`config.mk`:
```
export PLATFORM = ihp-sg13g2
export DESIGN_NAME = uart_rx
export DESIGN_NICKNAME = d
export VERILOG_FILES = /design/src/rtl/uart_rx.sv
export SDC_FILE = /design/constraint.sdc
export NUM_CORES = 1
export LEC_CHECK = 0
export BUFFER_PORTS_ARGS = -buffer_cell sg13g2_buf_2
export CORE_MARGIN = 30
export CORE_UTILIZATION = 25
export DETAILED_ROUTE_END_ITERATION = 8
export REMOVE_ABC_BUFFERS = 1
export SETUP_SLACK_MARGIN = 0.15
export SYNTH_ARGS = -nofsm -noshare
export SYNTH_HDL_FRONTEND = slang
export SYNTH_SLANG_ARGS = --single-unit
```
`constraint.sdc`:
```
create_clock -name clk -period 1.5 [get_ports clk]
set_input_delay 0 -clock clk [delete_from_list [all_inputs] [get_ports clk]]
set_output_delay 0 -clock clk [all_outputs]
set_load 0.05 [all_outputs]
```
`src/rtl/uart_rx.sv`:
```
// UART receiver: 2-flop input synchronizer, mid-bit sampling, optional odd/even parity,
// and a single-entry valid/ready output buffer with framing and overrun pulses.
module uart_rx #(
   parameter int CLKS_PER_BIT = 50_000_000 / 115_200,
   parameter int BITS_N       = 8,
   parameter int PARITY_TYPE  = 0
) (
   input  logic              clk,
   input  logic              rst,
   input  logic              uart_in,
   output logic [BITS_N-1:0] data_rx,
   output logic              valid,
   input  logic              ready,
   output logic              parity_err,
   output logic              framing_err,
   output logic              overrun
);

   localparam int CW = $clog2(CLKS_PER_BIT);
   localparam int BW = (BITS_N > 1) ? $clog2(BITS_N) : 1;

   localparam logic [CW-1:0] LAST_CYC = CW'(CLKS_PER_BIT - 1);
   localparam logic [CW-1:0] HALF_CYC = CW'(CLKS_PER_BIT / 2 - 1);
   localparam logic [CW-1:0] CYC_ONE  = CW'(1);
   localparam logic [BW-1:0] LAST_BIT = BW'(BITS_N - 1);
   localparam logic [BW-1:0] BIT_ONE  = BW'(1);

   typedef enum logic [2:0] {
      S_IDLE,
      S_START_BIT,
      S_DATA_BITS,
      S_PARITY_BIT,
      S_STOP_BIT,
      S_WAIT_IDLE
   } state_t;

   state_t            r_state;
   logic              r_sync1;
   logic              r_sync2;
   logic [CW-1:0]     r_cycle_count;
   logic [BW-1:0]     r_bit_n;
   logic [BITS_N-1:0] r_shift;
   logic              r_perr;
   logic              w_bit_end;
   logic              w_par_exp;

   always_comb begin
      w_bit_end = (r_cycle_count == LAST_CYC);
      w_par_exp = (PARITY_TYPE == 1) ? ~^r_shift : ^r_shift;
   end

   always_ff @(posedge clk or negedge rst) begin
      if (!rst) begin
         r_sync1       <= 1'b1;
         r_sync2       <= 1'b1;
         r_state       <= S_IDLE;
         r_cycle_count <= '0;
         r_bit_n       <= '0;
         r_shift       <= '0;
         r_perr        <= 1'b0;
         data_rx       <= '0;
         valid         <= 1'b0;
         parity_err    <= 1'b0;
         framing_err   <= 1'b0;
         overrun       <= 1'b0;
      end else begin
         r_sync1     <= uart_in;
         r_sync2     <= r_sync1;
         framing_err <= 1'b0;
         overrun     <= 1'b0;

         // Consume first; a delivery later in this block overrides it for the simultaneous case.
         if (valid && ready) begin
            valid <= 1'b0;
         end

         case (r_state)
            S_IDLE: begin
               r_cycle_count <= '0;
               if (!r_sync2) begin
                  r_state <= S_START_BIT;
               end
            end

            S_START_BIT: begin
               if (r_cycle_count == HALF_CYC) begin
                  r_cycle_count <= '0;
                  r_bit_n       <= '0;
                  r_perr        <= 1'b0;
                  r_state       <= r_sync2 ? S_IDLE : S_DATA_BITS;
               end else begin
                  r_cycle_count <= r_cycle_count + CYC_ONE;
               end
            end

            S_DATA_BITS: begin
               if (w_bit_end) begin
                  r_cycle_count     <= '0;
                  r_shift[r_bit_n]  <= r_sync2;
                  if (r_bit_n == LAST_BIT) begin
                     r_state <= (PARITY_TYPE != 0) ? S_PARITY_BIT : S_STOP_BIT;
                  end else begin
                     r_bit_n <= r_bit_n + BIT_ONE;
                  end
               end else begin
                  r_cycle_count <= r_cycle_count + CYC_ONE;
               end
            end

            S_PARITY_BIT: begin
               if (w_bit_end) begin
                  r_cycle_count <= '0;
                  r_perr        <= (r_sync2 != w_par_exp);
                  r_state       <= S_STOP_BIT;
               end else begin
                  r_cycle_count <= r_cycle_count + CYC_ONE;
               end
            end

            S_STOP_BIT: begin
               if (w_bit_end) begin
                  r_cycle_count <= '0;
                  if (r_sync2) begin
                     if (!valid || ready) begin
                        data_rx    <= r_shift;
                        parity_err <= r_perr;
                        valid      <= 1'b1;
                     end else begin
                        overrun <= 1'b1;
                     end
                     r_state <= S_IDLE;
                  end else begin
                     framing_err <= 1'b1;
                     r_state     <= S_WAIT_IDLE;
                  end
               end else begin
                  r_cycle_count <= r_cycle_count + CYC_ONE;
               end
            end

            S_WAIT_IDLE: begin
               r_cycle_count <= '0;
               if (r_sync2) begin
                  r_state <= S_IDLE;
               end
            end

            default: r_state <= S_IDLE;
         endcase
      end
   end

endmodule

```
==> results of run 1 <==
## layout by cell type, fill, tap and decap left out, types with 9 or more instances in the layout
cell / instances
a21oi_1: 11
o21ai_1: 13
dfrbpq_1: 38
nand2_1: 14
buf_4: 9
mux2_1: 24
nor2_1: 12
nand2b_1: 9
buf_1: 26
buf_2: 15
## routing by layer
layer	part of all wire [%]	global-route usage [%]
Metal5	0	0
Metal2	54	6.36
Metal4	2.9	0
Metal3	43	4.30
## layout make-up
cell class	count	area share, %
Multi-Input combinational cell	147	41.4
Clock inverter	2	0.265
Sequential cell	38	45.2
Inverter	6	0.794
Timing Repair Buffer	44	9.08
Clock buffer	9	3.17
## repair_timing
action | CTS | global route
resized for setup | 0 | 3
setup buffers | 0 | 7
endpoints found under the setup margin | 0 | 9
hold buffers | 3 | 0
hold endpoints to repair | 5 | 0
## report_power, final
part           internal, uW  switching, uW
logic                   100           88.3
registers              1470           68.6
clock network           223            226
total                  1800            383
## worst register-to-register path, delay by kind of cell (launching register included)
family / cells / stage delay (ps)
AND/OR/NAND/NOR: 4 / 640
flip-flops: 1 / 240
multiplexers: 1 / 150
buffers and inverters: 1 / 100
## state kept, by name, indices dropped and copies added, names as in the netlist
name           count
r_cycle_count      9
data_rx            8
r_shift            8
r_bit_n            3
r_state            3
framing_err        1
overrun            1
parity_err         1
r_perr             1
r_sync1            1
r_sync2            1
valid              1
## cell usage after synthesis (all sizes together)
cell,number
mux2,24
nand4,1
a221oi,3
inv,6
a21oi,11
or2,3
nor2b,4
nand3,6
or4,1
nand2,19
a21o,1
nor3,3
a22oi,4
xnor2,8
dfrbpq,38
nand2b,9
and3,4
nor2,13
nor4,7
and2,5
o21ai,13
buf,10
and4,1
or3,3
xor2,4
## path summary, 6_finish.rpt
kind / start / endpoint / slack, ps / cells after the start
setup / recovery: r_cycle_count[4] / r_shift[6] / 250 / 6
hold / removal: r_sync1 / r_sync2 / 200 / 0
setup reg to reg: r_cycle_count[4] / r_shift[6] / 250 / 6
hold reg to reg: r_sync1 / r_sync2 / 200 / 0
max in group asynchronous: rst / data_rx[2] / 680 / 4
min in group asynchronous: rst / r_sync1 / 320 / 2
## metrics by stage
step	worst slack [ps]	util, %
floorplan	231	-
global placement	224	26.3
detailed placement	192	26.3
CTS	182	27.6
global route	137	28.0
finish	254	28.0
## kinds of logic (layout without fill, tap and decap cells)
group           Yosys count  count (layout)
mux                      24              24
xor+xnor                 12              12
simple gates             79              79
compound gates           32              32
buf+inv                  16              61
flops                    38              38
==> impl_metrics.yaml, run 1 <==
setup_path:
  critPathLaunchType: "register"
  worst-path-max-fanout: 5
  crit_buf_inv: 1
  crit_path_end_kind: "register"
  worstPathRequired_ps: 1620
  worstPathCellList: "nand2_2 -> or4_1 -> buf_1 -> nor4_2 -> nand3_1 -> mux2_1"
  crit_family: "simple AND/OR/NAND/NOR gates"
  cp_slowest_cell: "dfrbpq_1"
  cp_slowest_stage_delay_ps: 240
  arrival_ps: 1360
  critPathKind: "reg -> reg"
sta:
  period_share_pct: 83.1
  holdWs_ps: 195
  fanout_violations: 0
  min_period_ps: 1250
  final.setup.tns_ps: 0
  drv_slew: 0
  fmax_ghz: 0.802
  finalHoldViolCount: 0
  setup_viol: 0
  worst_pin_slew_ps: 313
  fin_worst_skew_ps: 2.37
  rsz0062_at_grt: "yes"
  relSlewSlack_pct: 87.5
route:
  antenna_left: 0
  post_drt_via_cell_ratio: 6.10
  routedWlPerCell_um: 24.7
  num_vias: 1501
  routed_wl_mm: 6.07
  wl_metal4_um: 176
  wl_metal2_mm: 3.26
  metal3RoutedLength_mm: 2.64
  route.detailed.drc: 0
  first_iter_violations: 89
  dr.pass1.iters: 4
placement:
  placed_cell_area_mm2: 0.00386
  io_buffers: 15
  dpl.hpwl_mm: 4.67
  gp_congestion: 0.478
  dp_cells: 225
floorplan:
  start_util_pct: 25.3
  fp.dieArea_mm2: 0.0331
  die-width_um: 182
  ios: 16
  rows: 32
  core_area_mm2: 0.0147
  die_y_um: 182
  taps: 0
yosys:
  synth-xor-area-share_pct: 4.69
  synth-simple-area-share_pct: 20.7
  synth_area_mm2: 0.00371
  synthMuxAreaShare_pct: 11.7
  synth_seq_cells: 38
  yosysTopAreaCell: "dfrbpq_1"
  synth_top_area_share_pct: 50.1
  ys_types: 31
  synth_comb_area_leader: "simple AND/OR/NAND/NOR gates"
  avgSynthCellArea_um2: 18.5
  synthTopCellsByArea: "dfrbpq_1, mux2_1, o21ai_1"
  syn_inst: 201
  ys_warn_count: 1
  synth-compound-area-share_pct: 8.55
  ys_seq_area_share_pct: 50.1
clock_network:
  cts_root_buffer: "buf_4"
  clkLatencyLatePin_ps: 230
  cts_tree: "done"
  clkTransAtPathRegs_ps: 40
  cts_max_path_buffers: 2
  clock-sinks: 38
  numCtsBuffers: 9
  htree_levels: 3
layout:
  drive_gt1_share_pct: 15.4
  finalNonFillerCells: 246
  multi_input_area_mm2: 0.00171
  synthToLayoutAreaGrowth_pct: 10.9
  regArea_mm2: 0.00186
  layout.nets: 250
  postLayoutCellArea_mm2: 0.00412
  antenna_cells: 0
  fillerInstances: 997
grt:
  grt-ovfl-total: 0
  grt_start_max_net_pins: 9
  grt_pass1_vias: 1576
  grt_usage_pct: 2.61
  antenna_found_initial: 0
  grt_pass1_wl_mm: 9.60
pwr:
  ir_drop_mv: 5.10
  p_total_uw: 2180
  power_density_mw_per_mm2: 530
  power_leakage_uw: 0.676
job:
  max_cap_violations: 0
run_status:
  status: "completed"
hold_path:
  hold_path_class: "reg -> reg"
(Power assumes the default switching activity.)
==> inputs of run 2 (changes only) <==
Settings changed: ABC_AREA set to 1.
Clock period 1.5 ns to 1.1 ns, I/O delays scaled along.
==> impl_metrics.yaml, run 2 <==
grt:
  grt-ovfl-total: 0
  antenna_found_initial: 0
  grt_start_max_net_pins: 9
  grt_usage_pct: 2.80
  grt_pass1_vias: 1816
  grt_pass1_wl_mm: 10.5
yosys:
  ys_warn_count: 1
  synth_flop_cell: "dfrbpq_1"
  avgSynthCellArea_um2: 14.9
  synth_seq_cells: 38
  ys_types: 23
  ys_seq_area_share_pct: 51.2
  synthTopCellsByArea: "dfrbpq_1, nand2_1, nor2_1"
  syn_inst: 244
  ys_top_cells_by_count: "nand2_1, dfrbpq_1, nor2_1"
  yosysMostFrequentCell: "nand2_1"
  synth_area_mm2: 0.00364
  synth_top_area_share_pct: 51.2
  yosysTopAreaCell: "dfrbpq_1"
placement:
  dp_cells: 283
  dpl.hpwl_mm: 4.76
  gp_congestion: 0.481
  dp_slack_ps: -9.45
  io_buffers: 15
setup_path:
  rr_worst_depth: 9
  endpoint: "r_shift[2]"
  worstSetupStartpoint: "r_state[2]"
  reg2reg_slack_ps: 50
  timing.rr.start: "r_state[2]"
  worstPathRequired_ps: 1210
  crit_path_end_kind: "register"
  critPathKind: "reg -> reg"
  r2r-end: "r_shift[2]"
  arrival_ps: 1160
  worst-path-max-fanout: 5
  critPathLaunchType: "register"
layout:
  top_regs: "r_cycle_count: 9 flops, data_rx: 8 flops, r_shift: 8 flops"
  layout.nets: 323
  antenna_cells: 0
  finalNonFillerCells: 319
  largest_reg_flops: 9
  layout.cells.most_common_list: "nand2_1, buf_1, dfrbpq_1, buf_2, nand2_2"
  drive_gt1_share_pct: 35.7
  synthToLayoutAreaGrowth_pct: 25.1
  fin_util_pct: 32.3
  final_common_cell: "nand2_1"
  regMostFlops: "r_cycle_count"
sta:
  relSlewSlack_pct: 91.2
  final.setup.tns_ps: 0
  setup_viol: 0
  fmax_ghz: 0.952
  fin_worst_skew_ps: 5.87
  drv_slew: 0
  worst_pin_slew_ps: 221
  period_share_pct: 95.5
  finalHoldViolCount: 0
  min_period_ps: 1050
  worst_slack_ps: 49.6
  fanout_violations: 0
  rsz0062_at_grt: "yes"
floorplan:
  taps: 0
  rows: 31
  ios: 16
  fp.dieArea_mm2: 0.0326
  die_y_um: 181
  start_util_pct: 25.9
  core_area_mm2: 0.0141
  die-width_um: 181
route:
  post_drt_via_cell_ratio: 5.59
  route.detailed.drc: 0
  routedWlPerCell_um: 20.7
  antenna_left: 0
  dr.pass1.iters: 4
  num_vias: 1782
  first_iter_violations: 73
  routed_wl_mm: 6.60
run_status:
  status: "completed"
pwr:
  power_density_mw_per_mm2: 850
  p_total_uw: 3870
  power_leakage_uw: 0.616
  ir_drop_mv: 14.0
clock_network:
  htree_levels: 3
  cts_tree: "done"
  clkTransAtPathRegs_ps: 40
  clkLatencyLatePin_ps: 230
  numCtsBuffers: 9
  clock-sinks: 38
  cts_root_buffer: "buf_4"
  cts_max_path_buffers: 2
hold_path:
  hold_path_class: "in -> async"
job:
  max_cap_violations: 0
run 2: cell count changes in the layout (fill, tap and decap cells not counted), moves of 12 or more:
cell	before	now
inv_1	8	24
nor2_2	1	20
mux2_1	24	0
nand3_1	6	18
nand2_1	14	36
nand2_2	5	25
run 2: kinds of logic (layout without fill, tap and decap cells):
family	count (synthesis)	after routing	share of synthesized area [%]
AO/OA/AOI/OAI	24	24	6.09
XOR/XNOR	9	9	3.59
buffers and inverters	29	104	6.59
flip-flops	38	38	51.2
AND/OR/NAND/NOR	144	144	32.5
run 2: timing repair:
action	in CTS	in global routing
resized for setup	44	31
endpoints found under the setup margin	31	36
endpoints found under the hold margin	3	0
pin swaps	8	16
setup buffers	12	11
hold buffers	2	0
run 2: layer usage:
metal   up-vias  part of all wire [%]  track usage (%)  routed length, um
Metal1      955                     -                -                  -
Metal2      791                    54             7.08               3580
Metal3       36                    42             4.36               2800
Metal4        0                   3.3           0.0399                219
Metal5        -                     0                0                  0
run 2: report_power, final:
part | internal, uW | switching [uW]
clock | 305 | 310
combinational | 468 | 649
sequential | 2050 | 86.2
run 2: worst min path at each step:
stage | startpoint | endpoint
6_report | rst | r_state[2]
5_1_grt | rst | r_state[2]
4_1_cts | rst | r_state[2]
3_5_place_dp | uart_in | r_sync1
3_3_place_gp | uart_in | r_sync1
2_1_floorplan | uart_in | r_sync1
run 2: metrics by stage:
step	hold slack, ps	area (um2)
floorplan	50.8	3540
global placement	113	3880
detailed placement	112	3880
CTS	28.4	4320
global route	14.6	4550
finish	24.7	4550
run 2: area by class of cell:
cell class              instances  area [um2]
inverters                      26         149
multi-input cells             177        1760
flip-flops and latches         38        1870
clock buffers                   9         131
repair buffers                 67         624
clock inverters                 2        10.9
fillers                       924        9510
run 2: critical path: stages, from the launching register on:
cell and delay [ps]:
dfrbpq_2 210, inv_2 40, nand2_2 70, nor2_2 120
inv_2 70, nor2_1 110, nand2_2 120, nor2b_2 80
nor2_1 50, a21oi_2 60
==> inputs of run 3 (changes only) <==
Settings changed: BUFFER_PORTS_ARGS -buffer_cell sg13g2_buf_2 to not set, DONT_BUFFER_PORTS set to 1.
==> impl_metrics.yaml, run 3 (synthesis gave the netlist of run 2 again) <==
setup_path:
  worstPathRequired_ps: 1210
  worst-path-max-fanout: 4
  critPathKind: "reg -> reg"
  crit_path_end_kind: "register"
  endpoint: "r_state[1]"
  timing.rr.start: "r_cycle_count[6]"
  rr_worst_depth: 9
  reg2reg_slack_ps: 10
  r2r-end: "r_state[1]"
  arrival_ps: 1210
  worstSetupStartpoint: "r_cycle_count[6]"
  critPathLaunchType: "register"
grt:
  grt-ovfl-total: 0
  grt_pass1_wl_mm: 10.0
  antenna_found_initial: 0
  grt_usage_pct: 2.67
  grt_pass1_vias: 1707
  grt_start_max_net_pins: 39
run_status:
  violations: "max-fanout violations"
  status: "finished with violations"
layout:
  antenna_cells: 0
  layout.nets: 309
  postLayoutCellArea_mm2: 0.00441
  regMostFlops: "r_cycle_count"
  finalNonFillerCells: 305
  final_common_cell: "buf_1"
  drive_gt1_share_pct: 27.5
  top_regs: "r_cycle_count: 9 flops, data_rx: 8 flops, r_shift: 8 flops"
  layout.cells.most_common_list: "buf_1, nand2_1, dfrbpq_1, nand2_2, inv_1"
  fillerInstances: 946
  synthToLayoutAreaGrowth_pct: 21.3
  fin_util_pct: 31.4
  largest_reg_flops: 9
route:
  dr.pass1.iters: 4
  wl_metal4_um: 150
  num_vias: 1682
  post_drt_via_cell_ratio: 5.51
  routedWlPerCell_um: 20.2
  routed_wl_mm: 6.17
  wl_metal2_mm: 3.38
  route.detailed.drc: 0
  antenna_left: 0
  routed.top_layer: "Metal4"
  first_iter_violations: 88
  metal3RoutedLength_mm: 2.64
pwr:
  power_density_mw_per_mm2: 855
  ir_drop_mv: 16.1
  power_leakage_uw: 0.619
sta:
  relSlewSlack_pct: 89.5
  fin_worst_skew_ps: 5.23
  finalHoldViolCount: 0
  rsz0062_at_grt: "yes"
  setup_viol: 0
  final.setup.tns_ps: 0
  min_period_ps: 1090
  drv_slew: 0
  worst_pin_slew_ps: 263
  holdWs_ps: 177
  period_share_pct: 99.1
  fanout_violations: 1
  fmax_ghz: 0.917
clock_network:
  numCtsBuffers: 9
  htree_levels: 3
  cts_tree: "done"
  cts_root_buffer: "buf_4"
  clock-sinks: 38
  cts_max_path_buffers: 2
  clkLatencyLatePin_ps: 230
  clkTransAtPathRegs_ps: 40
job:
  max_cap_violations: 0
floorplan:
  die_y_um: 181
  core_area_mm2: 0.0141
  taps: 0
  ios: 16
  fp.dieArea_mm2: 0.0326
  rows: 31
  die-width_um: 181
  start_util_pct: 25.9
placement:
  placed_cell_area_mm2: 0.00372
  dpl.hpwl_mm: 4.42
  gp_congestion: 0.481
  io_buffers: 0
  dp_cells: 265
hold_path:
  hold_path_class: "in -> reg"
[run 3: cell count changes in the layout (fill, tap and decap cells not counted), moves of 3 or more]
cell and delta:
nor3_1 +5, buf_1 +3, nor2_1 +4, buf_2 -20, a21oi_2 -3, nor3_2 -5
a21oi_1 +3, nor2_2 -4
[run 3: per-stage QoR]
stage / power (uW) / setup WS (ps)
after detailed placement: 2880 / -12.0
after global routing: 3970 / -75.1
after global placement: 2870 / -15.4
after floorplan: 2650 / 17.4
after CTS: 3690 / 12.3
final: 3770 / 9.70
[run 3: worst max-delay path, stage by stage, from the launching register on]
cell,delay [ps]
dfrbpq_2,190
nor2_2,50
nand3_1,150
nor2_2,90
nand2b_2,80
buf_1,90
a21oi_2,110
nand2_2,120
nand2_2,50
nand2_2,40
[run 3: how the worst min path moves through the flow]
stage | start | depth (start not counted) | end
2_1_floorplan | uart_in | 1 | r_sync1
3_3_place_gp | uart_in | 1 | r_sync1
3_5_place_dp | uart_in | 1 | r_sync1
4_1_cts | rst | 0 | r_cycle_count[6]
5_1_grt | uart_in | 2 | r_sync1
6_report | uart_in | 2 | r_sync1
[run 3: power breakdown]
part	internal [uW]	switching, uW	total (uW)
clock	305	310	616
combinational	431	598	1030
sequential	2040	85.7	2130
total	2780	994	3770
[run 3: area by class of cell]
type / count / area [um2] / area share (%)
repair buffers: 53 / 550 / 12.5
clock buffers: 9 / 131 / 2.96
flip-flops and latches: 38 / 1870 / 42.4
inverters: 26 / 149 / 3.37
multi-input cells: 177 / 1700 / 38.5
clock inverters: 2 / 10.9 / 0.247
[run 3: repair_timing]
action,4_1_cts,5_1_grt
resized for setup,39,22
setup buffers,19,6
pin swaps,11,10
endpoints found under the setup margin,32,34
hold buffers,2,2
hold endpoints to repair,41,38
[run 3: per-layer routing]
metal,GRT usage [%],vias up
Metal4,0.0133,0
Metal1,-,934
Metal5,0,-
Metal2,6.76,725
Metal3,4.18,23
